--- src/rtl/control_unit.sv ---
// control_unit: multi-cycle FETCH/DECODE/EXEC/MEM/WB sequencer for a 16-bit core.
// Optional feature macro CU_HALT_EN adds a HALT state entered on instruction 16'hFFFF.
module control_unit (
  input  logic        clk,
  input  logic        rst,
  output logic        imem_req,
  input  logic        imem_ack,
  input  logic [15:0] imem_data,
  output logic [15:0] pc,
  input  logic [15:0] alu_r,
  input  logic        alu_cmp,
  output logic [2:0]  codeop,
  output logic        ri,
  output logic        ld,
  output logic        jmp,
  output logic [2:0]  rd_idx,
  output logic [2:0]  ra_idx,
  output logic [2:0]  rb_idx,
  output logic [15:0] imm,
  output logic        reg_we,
  output logic        dmem_req,
  output logic        dmem_we,
  input  logic        dmem_ack,
  output logic        halted
);

  localparam logic [2:0] S_FETCH  = 3'd0;
  localparam logic [2:0] S_DECODE = 3'd1;
  localparam logic [2:0] S_EXEC   = 3'd2;
  localparam logic [2:0] S_MEM    = 3'd3;
  localparam logic [2:0] S_WB     = 3'd4;
`ifdef CU_HALT_EN
  localparam logic [2:0] S_HALT   = 3'd5;
`endif

  localparam logic [1:0] CLS_ALU = 2'b00;
  localparam logic [1:0] CLS_LD  = 2'b01;
  localparam logic [1:0] CLS_ST  = 2'b10;
  localparam logic [1:0] CLS_JMP = 2'b11;

  logic [2:0]  state_r;
  logic [2:0]  state_s;
  logic [15:0] ir_r;
  logic [1:0]  cls_r;
  logic        take_jump_s;

  // Next-state logic; acks only matter in the state that is waiting for them.
  always_comb begin
    state_s = state_r;
    case (state_r)
      S_FETCH: begin
        if (imem_ack) state_s = S_DECODE;
        else          state_s = S_FETCH;
      end
      S_DECODE: begin
`ifdef CU_HALT_EN
        if (ir_r == 16'hFFFF) state_s = S_HALT;
        else                  state_s = S_EXEC;
`else
        state_s = S_EXEC;
`endif
      end
      S_EXEC: begin
        if ((cls_r == CLS_LD) || (cls_r == CLS_ST)) state_s = S_MEM;
        else                                        state_s = S_WB;
      end
      S_MEM: begin
        if (dmem_ack) state_s = S_WB;
        else          state_s = S_MEM;
      end
      S_WB: state_s = S_FETCH;
`ifdef CU_HALT_EN
      S_HALT: state_s = S_HALT;
`endif
      default: state_s = S_FETCH;
    endcase
  end

  assign take_jump_s = jmp & alu_cmp;

  // State, instruction register and program counter; reset aborts any pending update.
  always_ff @(posedge clk) begin
    if (rst) begin
      state_r <= S_FETCH;
      ir_r    <= 16'h0000;
      pc      <= 16'h0000;
    end else begin
      state_r <= state_s;
      if ((state_r == S_FETCH) && imem_ack) begin
        ir_r <= imem_data;
      end
      if (state_r == S_WB) begin
        pc <= take_jump_s ? alu_r : (pc + 16'h0001);
      end
    end
  end

  // Decoded fields are captured once in DECODE and held until the next DECODE.
  always_ff @(posedge clk) begin
    if (rst) begin
      codeop <= 3'b000;
      ri     <= 1'b0;
      cls_r  <= CLS_ALU;
      ld     <= 1'b0;
      jmp    <= 1'b0;
      rd_idx <= 3'b000;
      ra_idx <= 3'b000;
      rb_idx <= 3'b000;
      imm    <= 16'h0000;
    end else if (state_r == S_DECODE) begin
      codeop <= ir_r[15:13];
      ri     <= ir_r[12];
      cls_r  <= ir_r[11:10];
      ld     <= (ir_r[11:10] == CLS_LD);
      jmp    <= (ir_r[11:10] == CLS_JMP);
      rd_idx <= ir_r[9:7];
      ra_idx <= ir_r[6:4];
      rb_idx <= ir_r[3:1];
      imm    <= {{12{ir_r[3]}}, ir_r[3:0]};
    end
  end

  // Strobes are pure state decodes, forced low while reset is asserted.
  always_comb begin
    imem_req = 1'b0;
    dmem_req = 1'b0;
    dmem_we  = 1'b0;
    reg_we   = 1'b0;
    if (rst) begin
      imem_req = 1'b0;
      dmem_req = 1'b0;
      dmem_we  = 1'b0;
      reg_we   = 1'b0;
    end else begin
      imem_req = (state_r == S_FETCH);
      dmem_req = (state_r == S_MEM);
      dmem_we  = (state_r == S_MEM) && (cls_r == CLS_ST);
      reg_we   = (state_r == S_WB) && ((cls_r == CLS_ALU) || (cls_r == CLS_LD));
    end
  end

`ifdef CU_HALT_EN
  assign halted = (state_r == S_HALT) && !rst;
`else
  assign halted = 1'b0;
`endif

endmodule

--- config.mk ---
export PLATFORM = asap7
export DESIGN_NAME = control_unit
export DESIGN_NICKNAME = d
export VERILOG_FILES = /design/src/rtl/control_unit.sv
export SDC_FILE = /design/constraint.sdc
export NUM_CORES = 1
export LEC_CHECK = 0
export BUFFER_PORTS_ARGS = -buffer_cell BUFx3_ASAP7_75t_R
export CELL_PAD_IN_SITES_DETAIL_PLACEMENT = 1
export CELL_PAD_IN_SITES_GLOBAL_PLACEMENT = 1
export CORE_MARGIN = 2.5
export CORE_UTILIZATION = 37
export CORNER = BC
export CTS_CLUSTER_SIZE = 14
export DETAILED_ROUTE_END_ITERATION = 8
export PLACE_DENSITY = 0.8
export SETUP_SLACK_MARGIN = 2.0
export SLEW_MARGIN = 20
export SYNTH_ARGS = -nofsm -noshare
export SYNTH_HDL_FRONTEND = slang
export SYNTH_SLANG_ARGS = --single-unit
--- constraint.sdc ---
# times in ps, capacitances in fF
create_clock -name clk -period 230 [get_ports clk]
set_clock_uncertainty 10 [all_clocks]
set_input_delay 69 -clock clk [delete_from_list [all_inputs] [get_ports clk]]
set_output_delay 69 -clock clk [all_outputs]
set_load 1 [all_outputs]
Word level (Yosys, flattened, before mapping) --
Cells that the tools add are included.
Storage, ports and cells: register bits after elaboration 56, bits of input ports 37, output and inout port bits 52, word-level logic and storage cells 38
Cells by class: $add $sub $neg 1, equal/unequal tests 8, muxes and demuxes 9, bitwise gates (word level) 1, reductions and logical operators 7
Operators with widths (count):
- $add A16 B1 Y16 const B | 1
- $mux W16 | 1
- $pmux W3 S4 | 1
- $eq A3 B2 Y1 const B | 2
- $mux W3 | 2
- $mux W1 | 5
- $eq A2 B1 Y1 const B | 2
- $eq A2 B2 Y1 const B | 2
- $eq A3 B1 Y1 const B | 1
- $eq A3 B3 Y1 const B | 1
- $logic_and A1 B1 Y1 | 3
- $logic_not A3 Y1 | 1
- $logic_not A2 Y1 | 1
- $logic_or A1 B1 Y1 | 2
- $and A1 B1 Y1 | 1

Logic depth before layout (Yosys ltp) --
Gate-level depths: netlist of the first run.
depth after elaboration 4, depth in mapped cells 6, mapped depth without buffers 4

Worst setup path after synthesis of the first run --
No wires, ideal clock.
path kind input port to output port, from input rst, to output imem_req, arrival 168.7 ps, data required time 151.0 ps, slack -17.7 ps, cell stages on the path 5, buffers on the path 3, path through BUFx2 > INVx1 > BUFx2 > BUFx2 > AND3x1
On the way: longest elaborated chain between the ends 1
Ends and longest elaborated chain:
- start: declaration | line 5 | input logic rst,
- $mux W1 | line 129 | if (rst) begin
- end: declaration | line 6 | output logic imem_req,
No other way between the ends.

Worst setup path after layout of the first run --
from register state_r[2], to output dmem_we
On the way: longest elaborated chain between the ends 3
Ends and longest elaborated chain:
- start: declaration | line 41 | logic [2:0] state_r;
- start signal: assignment | line 88 | state_r <= state_s;
- $eq A3 B2 Y1 | line 137 | dmem_we = (state_r == S_MEM) && (cls_r == CLS_ST);
- $logic_and A1 B1 Y1 | line 137
- $mux W1 | line 129
- end: declaration | line 22 | output logic dmem_we,
No other way between the ends.

==> flow_metrics.env, run 1 <==
export IMPL_status="finished with violations"
export IMPL_failed_checks="negative setup slack"
export IMPL_p_per_area_nw_per_um2=15200
export IMPL_synthCells=326
export IMPL_critical_path_max_stage_delay_ps=47
export IMPL_n_fill_cell=719
export IMPL_combPwrFrac=0.265
export IMPL_synthDistinctLibCells=30
export IMPL_layout_common_cells="BUFx3_ASAP7_75t_R, DFFHQNx1_ASAP7_75t_R, INVx1_ASAP7_75t_R"
export IMPL_max_slew_vio_count=0
export IMPL_peakVddDrop_mv=4.78
export IMPL_rr_endpoint="pc[14]$_SDFFE_PP0P_"
export IMPL_num_vias=3287
export IMPL_tritoncts_num_buffers=5
export IMPL_layout_drive_gt1_share=0.489
export IMPL_end_kind="output pin"
export IMPL_postSynth_asyncResetShare=0
export IMPL_worst_hold_path_num_cells=3
export IMPL_row_count=38
export IMPL_synth_area_um2=40.8
export IMPL_cts_root_buffer="BUFx2_ASAP7_75t_R"
export IMPL_clkTransAtPathRegs_ps=38
export IMPL_wirelength_um=1110
export IMPL_cts_tree="done"
export IMPL_worstPathMaxFanout=3
export IMPL_floorplan_core_area_um2=107
export IMPL_globalRouteTotalUtil=0.0536
export IMPL_synth_avg_cell_area_um2=0.125
export IMPL_synthesized_nets=363
export IMPL_top_layer="M5"
export IMPL_cts_root_to_sink_buffers=2
export IMPL_final_core_util=0.479
export IMPL_worst_ep_arrival_time_ps=168
export IMPL_dominant_combinational_cell_family_by_area_after_synthesis="compound AO/OA/AOI/OAI gates"
export IMPL_m4_wl_um=100
export IMPL_timing_setup_tns_ps=-50.0
export IMPL_worst_hold_path_endpoint="pc[10]$_SDFFE_PP0P_"
export IMPL_clock_sinks=53
export IMPL_intPower_uw=545
export IMPL_start_util=0.382
export IMPL_crit_family="flip-flops"
export IMPL_reg2reg_from="state_r[2]$_SDFF_PP0_"
export IMPL_layout_commonest_cell="BUFx3_ASAP7_75t_R"
export IMPL_cts_max_level=2
export IMPL_die_height_um=15.5
export IMPL_fraction_of_the_mapped_netlist_area_in_compound_gates=0.269
export IMPL_clock_power_share=0.208
export IMPL_critical_path_buf_inv_count=3
export IMPL_worst_pin_slew_ps=57.7
export IMPL_die_w_um=15.5
export IMPL_pre_cts_ws_ps=1.35
export IMPL_yosysWarnings=1
export IMPL_critical_path_slowest_cell="DFFHQNx1_ASAP7_75t_R"
export IMPL_num_antenna_cells=0
export IMPL_hold_violations=0
export IMPL_wl_m3_um=512
export IMPL_final_design_area_no_fill_um2=51.2
export IMPL_synth_seq_cells=53
export IMPL_globalplace_congestion=0.535
export IMPL_period_share=1.07
export IMPL_worst_hold_path_type="primary input to flop"
export IMPL_first_pass_iters=2
export IMPL_route_layer_m2_wl_um=392
export IMPL_worst_ep_required_time_ps=151
export IMPL_portBuffers=87
export IMPL_wl_per_cell_um=2.29
export IMPL_io_pins=89
export IMPL_nNetsFinal=447
export IMPL_largest_net_degree_at_the_start_of_global_routing=33
export IMPL_maxSlewHeadroom=0.820
export IMPL_power_leakage_nw=35.0
export IMPL_vias_per_cell=6.75
export IMPL_synth_seq_area_share=0.379
export IMPL_worstSkewPairLatency_ps=45
export IMPL_dpl_instance_area_um2=49.4
export IMPL_synth_xor_area_frac=0.00393
export IMPL_unrepaired_setup_endpoints_after_global_routing="true"
export IMPL_finalCriticalPeriod_ps=247
export IMPL_final_setup_viol_count=4
export IMPL_register_to_register_setup_slack_ps=15
export IMPL_netSwitchingFraction=0.298
export IMPL_synth_main_ff_cell="DFFHQNx1_ASAP7_75t_R"
export IMPL_place_detailed_hpwl_um=866
export IMPL_layout_area_overhead_vs_synth_pct=25.5
export IMPL_antenna_violating_nets_post_route=0
export IMPL_p_switching_uw=232
export IMPL_layout_setup_ws_ps=-17.0
export IMPL_achievable_frequency_mhz=4050
export IMPL_crit_path_cell_trace="INVx2 > OR4x1 > INVx1 > AND3x1 > BUFx3"
export IMPL_seqPwrFrac=0.527
export IMPL_hold_path_startpoint="alu_r[10]"
export IMPL_synthSimpleGateAreaFrac=0.232
export IMPL_grt_first_pass_wirelength_um=1670
export IMPL_critical_path_class="flop to output pin"
export IMPL_reg2reg_depth=7
export IMPL_synth_adder_area_share=0
export IMPL_via_count_of_the_first_global_routing_pass=3166
export IMPL_design_die_area_um2=240
export IMPL_drv_max_cap_violation_count=0
export IMPL_grt_overflow_total=0
export IMPL_drc=0
export IMPL_crit_path_start_kind="flop"
export IMPL_first_iter_violations=86
export IMPL_holdWs_ps=28.8
==> sequential cells by signal, indices dropped and copies added (netlist names) <==
name,cells
codeop,3
ra_idx,3
rb_idx,3
ri,1
ir_r,16
imm,1
rd_idx,3
jmp,1
state_r,3
ld,1
cls_r,2
pc,16
==> metrics by stage <==
stage / cells / total power, mW
final: 487 / 0.777
after global routing: 487 / 0.803
after CTS: 483 / 0.780
after detailed placement: 467 / 0.617
after global placement: 467 / 0.614
after floorplan: 326 / 0.555
==> layer usage <==
layer / vias to the layer above / track usage
M6: 0 / 0
M5: 0 / 0.0369
M4: 82 / 0.0230
M2: 1735 / 0.104
M3: 180 / 0.100
M7: - / 0
M1: 1290 / -
==> cell type report <==
type | instances | area [um2] | area share
multi-input cells | 191 | 20.7 | 0.404
repair buffers | 114 | 10.2 | 0.199
clock inverters | 2 | 0.175 | 0.00341
inverters | 44 | 2.00 | 0.0390
tie cells | 1 | 0.0437 | 0.000854
well taps | 76 | 2.22 | 0.0433
flip-flops and latches | 53 | 15.5 | 0.302
clock buffers | 6 | 0.437 | 0.00854
==> how the worst max path moves through the flow <==
| stage | from | end | slack [ps] | cells after the start |
|---|---|---|---|---|
| floorplan | rst | imem_req | 3 | 5 |
| global placement | rst | dmem_we | 0.8 | 5 |
| detailed placement | rst | dmem_we | 1 | 5 |
| CTS | state_r[2]$_SDFF_PP0_ | dmem_we | -16 | 5 |
| global route | state_r[2]$_SDFF_PP0_ | dmem_we | -27 | 5 |
| finish | state_r[2]$_SDFF_PP0_ | dmem_we | -17 | 5 |
==> what timing repair did <==
action / 4_1_cts / 5_1_grt
hold buffers: 0 / 0
resized for setup: 4 / 2
setup buffers: 9 / 4
pin swaps: 1 / 1
setup endpoints to repair: 5 / 18
==> synth_stat cells (5+ instances only) <==
cell type,n,share of area
AND3x1_ASAP7_75t_R,13,0.028
BUFx2_ASAP7_75t_R,35,0.063
OA211x2_ASAP7_75t_R,36,0.10
INVx1_ASAP7_75t_R,42,0.045
NAND2x1_ASAP7_75t_R,38,0.081
AOI211x1_ASAP7_75t_R,5,0.021
OR3x1_ASAP7_75t_R,12,0.026
AND2x2_ASAP7_75t_R,6,0.013
OR2x2_ASAP7_75t_R,5,0.011
OR4x1_ASAP7_75t_R,8,0.020
OA21x2_ASAP7_75t_R,21,0.053
AO21x1_ASAP7_75t_R,8,0.017
OAI21x1_ASAP7_75t_R,5,0.014
DFFHQNx1_ASAP7_75t_R,53,0.38
==> cells by family after synthesis <==
group | after synthesis
other | 1
AND/OR/NAND/NOR | 99
XOR/XNOR | 1
buffers and inverters | 81
flip-flops | 53
AO/OA/AOI/OAI | 91
==> tightest hold or removal path, delay by kind of cell <==
family / cells / cell delay [ps]
AOI/OAI and AO/OA: 2 / 18
buffers and inverters: 1 / 10
==> power groups by stage <==
| stage | Combinational (mW) | Clock [mW] | Sequential (mW) |
|---|---|---|---|
| finish | 0.206 | 0.162 | 0.409 |
| global route | 0.218 | 0.174 | 0.411 |
| detailed placement | 0.194 | 0 | 0.423 |
| floorplan | 0.134 | 0 | 0.421 |
| CTS | 0.207 | 0.164 | 0.409 |
| global placement | 0.191 | 0 | 0.423 |
(Power assumes the default switching activity.)
==> inputs of run 2 (changes only) <==
--- a/config.mk
+++ b/config.mk
@@ -13,7 +13,7 @@
 export CORNER = BC
 export CTS_CLUSTER_SIZE = 14
 export DETAILED_ROUTE_END_ITERATION = 8
-export PLACE_DENSITY = 0.8
+export PLACE_DENSITY = 0.86
 export SETUP_SLACK_MARGIN = 2.0
 export SLEW_MARGIN = 20
 export SYNTH_ARGS = -nofsm -noshare
==> flow_metrics.env, run 2 (same netlist as run 1, synthesis figures left out) <==
export IMPL_crit_start="state_r[2]$_SDFF_PP0_"
export IMPL_vias_per_cell=6.70
export IMPL_layout_common_cells="BUFx3_ASAP7_75t_R, DFFHQNx1_ASAP7_75t_R, INVx1_ASAP7_75t_R"
export IMPL_layout_setup_ws_ps=-14.0
export IMPL_globalplace_congestion=0.584
export IMPL_achievable_frequency_mhz=4100
export IMPL_nNetsFinal=447
export IMPL_worst_ep_required_time_ps=151
export IMPL_critical_path_cell_count=5
export IMPL_worst_hold_path_type="primary input to flop"
export IMPL_grt_overflow_total=0
export IMPL_critical_path_buf_inv_count=3
export IMPL_worstSkewPairLatency_ps=45
export IMPL_rr_endpoint="ir_r[0]$_SDFFE_PP0P_"
export IMPL_m4_wl_um=95
export IMPL_tritoncts_num_buffers=5
export IMPL_critical_path_slowest_cell="DFFHQNx1_ASAP7_75t_R"
export IMPL_cts_root_buffer="BUFx2_ASAP7_75t_R"
export IMPL_p_per_area_nw_per_um2=15100
export IMPL_start_util=0.382
export IMPL_die_height_um=15.5
export IMPL_worst_pin_slew_ps=56.5
export IMPL_end_kind="output pin"
export IMPL_first_iter_violations=122
export IMPL_timing_critical_path_to="dmem_we"
export IMPL_drv_max_cap_violation_count=0
export IMPL_peakVddDrop_mv=3.75
export IMPL_final_setup_viol_count=4
export IMPL_critical_path_class="flop to output pin"
export IMPL_layout_commonest_cell="BUFx3_ASAP7_75t_R"
export IMPL_wl_per_cell_um=2.23
export IMPL_unrepaired_setup_endpoints_after_global_routing="true"
export IMPL_floorplan_core_area_um2=107
export IMPL_maxSlewHeadroom=0.823
export IMPL_pre_cts_ws_ps=1.80
export IMPL_via_count_of_the_first_global_routing_pass=3144
export IMPL_route_layer_m2_wl_um=375
export IMPL_reg2reg_depth=6
export IMPL_finalCriticalPeriod_ps=244
export IMPL_grt_first_pass_wirelength_um=1670
export IMPL_place_detailed_hpwl_um=880
export IMPL_drc=0
export IMPL_die_w_um=15.5
export IMPL_antenna_violating_nets_post_route=0
export IMPL_layout_drive_gt1_share=0.489
export IMPL_cts_max_level=2
export IMPL_worst_ep_arrival_time_ps=165
export IMPL_globalRouteTotalUtil=0.0530
export IMPL_largest_net_degree_at_the_start_of_global_routing=31
export IMPL_hold_fix_buffers_cts=0
export IMPL_wl_m3_um=524
export IMPL_max_slew_vio_count=0
export IMPL_top_regs="ir_r x16, pc x16"
export IMPL_wirelength_um=1090
export IMPL_clock_sinks=53
export IMPL_reg2reg_from="state_r[0]$_SDFF_PP0_"
export IMPL_critical_path_max_stage_delay_ps=47
export IMPL_layout_area_overhead_vs_synth_pct=25.9
export IMPL_failed_checks="negative setup slack"
export IMPL_crit_path_start_kind="flop"
export IMPL_num_vias=3265
export IMPL_worstPathMaxFanout=2
export IMPL_hold_violations=0
export IMPL_status="finished with violations"
export IMPL_crit_path_cell_trace="INVx2 > OR4x1 > INVx1 > AND3x1 > BUFx3"
export IMPL_cts_tree="done"
export IMPL_first_pass_iters=4
export IMPL_clkTransAtPathRegs_ps=40
export IMPL_portBuffers=87
export IMPL_io_pins=89
export IMPL_timing_setup_tns_ps=-40.3
export IMPL_num_antenna_cells=0
export IMPL_crit_family="flip-flops"
export IMPL_register_to_register_setup_slack_ps=29
export IMPL_power_leakage_nw=35.1
export IMPL_row_count=38
export IMPL_design_die_area_um2=240
export IMPL_cts_root_to_sink_buffers=2
export IMPL_period_share=1.06
run 2: worst min path at each step:
| stage | cells past startpoint | end | startpoint |
|---|---|---|---|
| final | 3 | pc[10]$_SDFFE_PP0P_ | alu_r[10] |
| after global routing | 2 | ir_r[13]$_SDFFE_PP0P_ | imem_data[13] |
| after CTS | 3 | pc[10]$_SDFFE_PP0P_ | alu_r[10] |
| after detailed placement | 2 | jmp$_SDFFE_PP0P_ | ir_r[11]$_SDFFE_PP0P_ |
| after global placement | 2 | jmp$_SDFFE_PP0P_ | ir_r[11]$_SDFFE_PP0P_ |
| after floorplan | 1 | pc[7]$_SDFFE_PP0P_ | pc[7]$_SDFFE_PP0P_ |
run 2: final cells by class:
class,instances,area (um2)
fill,718,55.5
clock buffer,5,0.365
sequential,53,15.5
timing repair buffer,114,10.2
tie,1,0.0437
multi-input combinational,191,20.9
inverter,44,1.98
clock inverter,3,0.262
tap,76,2.22
run 2: per-stage QoR:
stage               area, um2  total power [mW]  utilization  hold WS (ps)  std cells
floorplan                40.9             0.555            -          33.3        326
finish                   51.4             0.778        0.481          29.3        487
global route             51.4             0.802        0.481          26.3        487
CTS                      51.2             0.782        0.479          29.1        485
detailed placement       49.7             0.620        0.465          36.7        471
global placement         49.7             0.616        0.465          35.6        471
run 2: what timing repair did:
action	4_1_cts	5_1_grt
pin swaps	4	2
gates resized for setup	6	1
setup buffers	6	2
setup endpoints to repair	4	18
run 2: per-layer routing:
metal	track usage	up-vias	share of wire
M1	-	1290	-
M6	0	0	0
M3	0.107	166	0.48
M2	0.100	1740	0.34
M7	0	-	0
M5	0.0289	0	0.085
M4	0.0219	69	0.087
run 2: power breakdown:
| group | internal, mW | switching, mW | total [mW] |
|---|---|---|---|
| clock | 0.0403 | 0.122 | 0.162 |
| combinational | 0.114 | 0.0929 | 0.207 |
| sequential | 0.390 | 0.0196 | 0.409 |
run 2: worst reg2reg max path: cells and delay by family (launching register included):
kind            cells  stage delay (ps)
flops               1               49
buf+inv             2               43
compound gates      1               21
simple gates        3               68
==> inputs of run 3 (changes only) <==
--- a/config.mk
+++ b/config.mk
@@ -9,11 +9,11 @@
 export CELL_PAD_IN_SITES_DETAIL_PLACEMENT = 1
 export CELL_PAD_IN_SITES_GLOBAL_PLACEMENT = 1
 export CORE_MARGIN = 2.5
-export CORE_UTILIZATION = 37
+export CORE_UTILIZATION = 41
 export CORNER = BC
 export CTS_CLUSTER_SIZE = 14
 export DETAILED_ROUTE_END_ITERATION = 8
-export PLACE_DENSITY = 0.86
+export PLACE_DENSITY = 0.9
 export SETUP_SLACK_MARGIN = 2.0
 export SLEW_MARGIN = 20
 export SYNTH_ARGS = -nofsm -noshare
==> constraint.sdc (replaced) <==
# times in ps, capacitances in fF
create_clock -name clk -period 240 [get_ports clk]
set_clock_uncertainty 10 [all_clocks]
set_input_delay 72 -clock clk [delete_from_list [all_inputs] [get_ports clk]]
set_output_delay 72 -clock clk [all_outputs]
set_load 1 [all_outputs]
==> flow_metrics.env, run 3 (same netlist as run 1, synthesis figures left out) <==
export IMPL_status="finished with violations"
export IMPL_failed_checks="negative setup slack"
export IMPL_p_switching_uw=221
export IMPL_layout_common_cells="BUFx3_ASAP7_75t_R, DFFHQNx1_ASAP7_75t_R, INVx1_ASAP7_75t_R"
export IMPL_rr_endpoint="pc[14]$_SDFFE_PP0P_"
export IMPL_dpl_cell_count=462
export IMPL_critical_path_class="flop to output pin"
export IMPL_layout_area_overhead_vs_synth_pct=26.5
export IMPL_hold_violations=0
export IMPL_cts_root_buffer="BUFx2_ASAP7_75t_R"
export IMPL_num_vias=3262
export IMPL_worst_hold_path_endpoint="pc[10]$_SDFFE_PP0P_"
export IMPL_m4_wl_um=85
export IMPL_worstPathMaxFanout=4
export IMPL_wirelength_um=1100
export IMPL_row_count=36
export IMPL_die_height_um=15.0
export IMPL_intPower_uw=548
export IMPL_pre_cts_ws_ps=2.59
export IMPL_worst_ep_required_time_ps=158
export IMPL_cts_max_level=2
export IMPL_hold_path_startpoint="alu_r[10]"
export IMPL_floorplan_core_area_um2=96.6
export IMPL_seqPwrFrac=0.511
export IMPL_netSwitchingFraction=0.287
export IMPL_wl_per_cell_um=2.26
export IMPL_unrepaired_setup_endpoints_after_global_routing="true"
export IMPL_design_die_area_um2=224
export IMPL_portBuffers=87
export IMPL_power_leakage_nw=35.5
export IMPL_crit_path_start_kind="flop"
export IMPL_cts_root_to_sink_buffers=2
export IMPL_n_fill_cell=714
export IMPL_achievable_frequency_mhz=4000
export IMPL_wl_m3_um=550
export IMPL_worst_hold_path_num_cells=3
export IMPL_place_detailed_hpwl_um=851
export IMPL_drc=0
export IMPL_finalNonFillerCells=485
export IMPL_ff_latch_area_um2=15.5
export IMPL_first_pass_iters=4
export IMPL_die_w_um=15.0
export IMPL_drv_max_cap_violation_count=0
export IMPL_start_util=0.423
export IMPL_io_pins=89
export IMPL_globalRouteTotalUtil=0.0568
export IMPL_antenna_violating_nets_post_route=0
export IMPL_vias_per_cell=6.73
export IMPL_via_count_of_the_first_global_routing_pass=3184
export IMPL_worst_hold_path_type="primary input to flop"
export IMPL_period_share=1.04
export IMPL_power_total_uw=769
export IMPL_worst_pin_slew_ps=71.9
export IMPL_tritoncts_num_buffers=5
export IMPL_maxSlewHeadroom=0.775
export IMPL_worstSkewPairLatency_ps=44
export IMPL_grt_overflow_total=0
export IMPL_p_per_area_nw_per_um2=14900
export IMPL_layout_drive_gt1_share=0.492
export IMPL_multi_input_area_um2=20.9
export IMPL_top_regs="ir_r x16, pc x16"
export IMPL_peakVddDrop_mv=4.40
export IMPL_worst_ep_arrival_time_ps=168
export IMPL_finalCriticalPeriod_ps=250
export IMPL_grt_first_pass_wirelength_um=1660
export IMPL_layout_setup_ws_ps=-10.3
export IMPL_largest_net_degree_at_the_start_of_global_routing=32
export IMPL_clock_sinks=53
export IMPL_layout_commonest_cell="BUFx3_ASAP7_75t_R"
export IMPL_route_layer_m2_wl_um=362
export IMPL_max_slew_vio_count=0
export IMPL_end_kind="output pin"
export IMPL_globalplace_congestion=0.548
export IMPL_nNetsFinal=449
export IMPL_cts_tree="done"
export IMPL_reg2reg_depth=6
export IMPL_num_antenna_cells=0
export IMPL_clock_power_share=0.235
export IMPL_clkTransAtPathRegs_ps=37
export IMPL_first_iter_violations=94
export IMPL_combPwrFrac=0.254
export IMPL_register_to_register_setup_slack_ps=31
export IMPL_final_setup_viol_count=4
export IMPL_reg2reg_from="state_r[1]$_SDFF_PP0_"
[run 3: cell count changes in the layout (fill, tap and decap cells not counted)]
| cell | change |
|---|---|
| INVx3_ASAP7_75t_R | -1 |
| DFFHQNx1_ASAP7_75t_R | -1 |
| BUFx2_ASAP7_75t_R | +1 |
| INVx2_ASAP7_75t_R | -2 |
| BUFx3_ASAP7_75t_R | +2 |
| INVx1_ASAP7_75t_R | +1 |
| BUFx12_ASAP7_75t_R | +1 |
| DFFHQNx2_ASAP7_75t_R | +1 |
[run 3: what timing repair did]
action	CTS	global route
hold buffers	0	0
setup endpoints to repair	4	5
setup buffers	4	11
pin swaps	2	2
gates resized for setup	6	5
[run 3: stage by stage]
| stage | hold WS, ps | util | TNS, ps | area (um2) |
|---|---|---|---|---|
| final | 33.0 | 0.535 | -16.0 | 51.6 |
| after global routing | 31.5 | 0.535 | -39.1 | 51.6 |
| after CTS | 32.3 | 0.522 | -41.5 | 50.4 |
| after detailed placement | 36.7 | 0.508 | 0 | 49.0 |
| after global placement | 36.3 | 0.508 | 0 | 49.0 |
| after floorplan | 33.3 | - | 0 | 40.9 |
[run 3: power groups by stage]
| stage | Clock, mW | Sequential (mW) | Combinational [mW] |
|---|---|---|---|
| final | 0.181 | 0.393 | 0.196 |
| after global routing | 0.189 | 0.395 | 0.207 |
| after CTS | 0.182 | 0.393 | 0.192 |
| after detailed placement | 0 | 0.405 | 0.184 |
| after global placement | 0 | 0.405 | 0.182 |
| after floorplan | 0 | 0.403 | 0.129 |
[run 3: worst max path at each step]
stage                                from        to  depth (start not counted)
floorplan                             rst  imem_req                          5
global placement                      rst   dmem_we                          5
detailed placement                    rst   dmem_we                          5
CTS                 state_r[0]$_SDFF_PP0_   dmem_we                          4
global route        state_r[1]$_SDFF_PP0_   dmem_we                          4
finish              state_r[1]$_SDFF_PP0_   dmem_we                          4
[run 3: final cells by class]
type | count | share of cell area
clock inverter | 1 | 0.00226
timing repair buffer | 116 | 0.201
clock buffer | 7 | 0.0130
tap | 72 | 0.0407
sequential | 53 | 0.300
tie | 1 | 0.000847
inverter | 44 | 0.0384
multi-input combinational | 191 | 0.404
[run 3: metal layers]
layer	vias to the layer above	GRT usage
M1	1294	-
M2	1699	0.106
M3	180	0.118
M4	87	0.0198
M5	2	0.0325
M6	0	0
M7	-	0
[run 3: worst max-delay path, cell delays in order, from the launching register on]
cell                  delay [ps]
DFFHQNx1_ASAP7_75t_R          51
OR4x1_ASAP7_75t_R             31
INVx1_ASAP7_75t_R             10
AND3x1_ASAP7_75t_R            18
BUFx3_ASAP7_75t_R             13
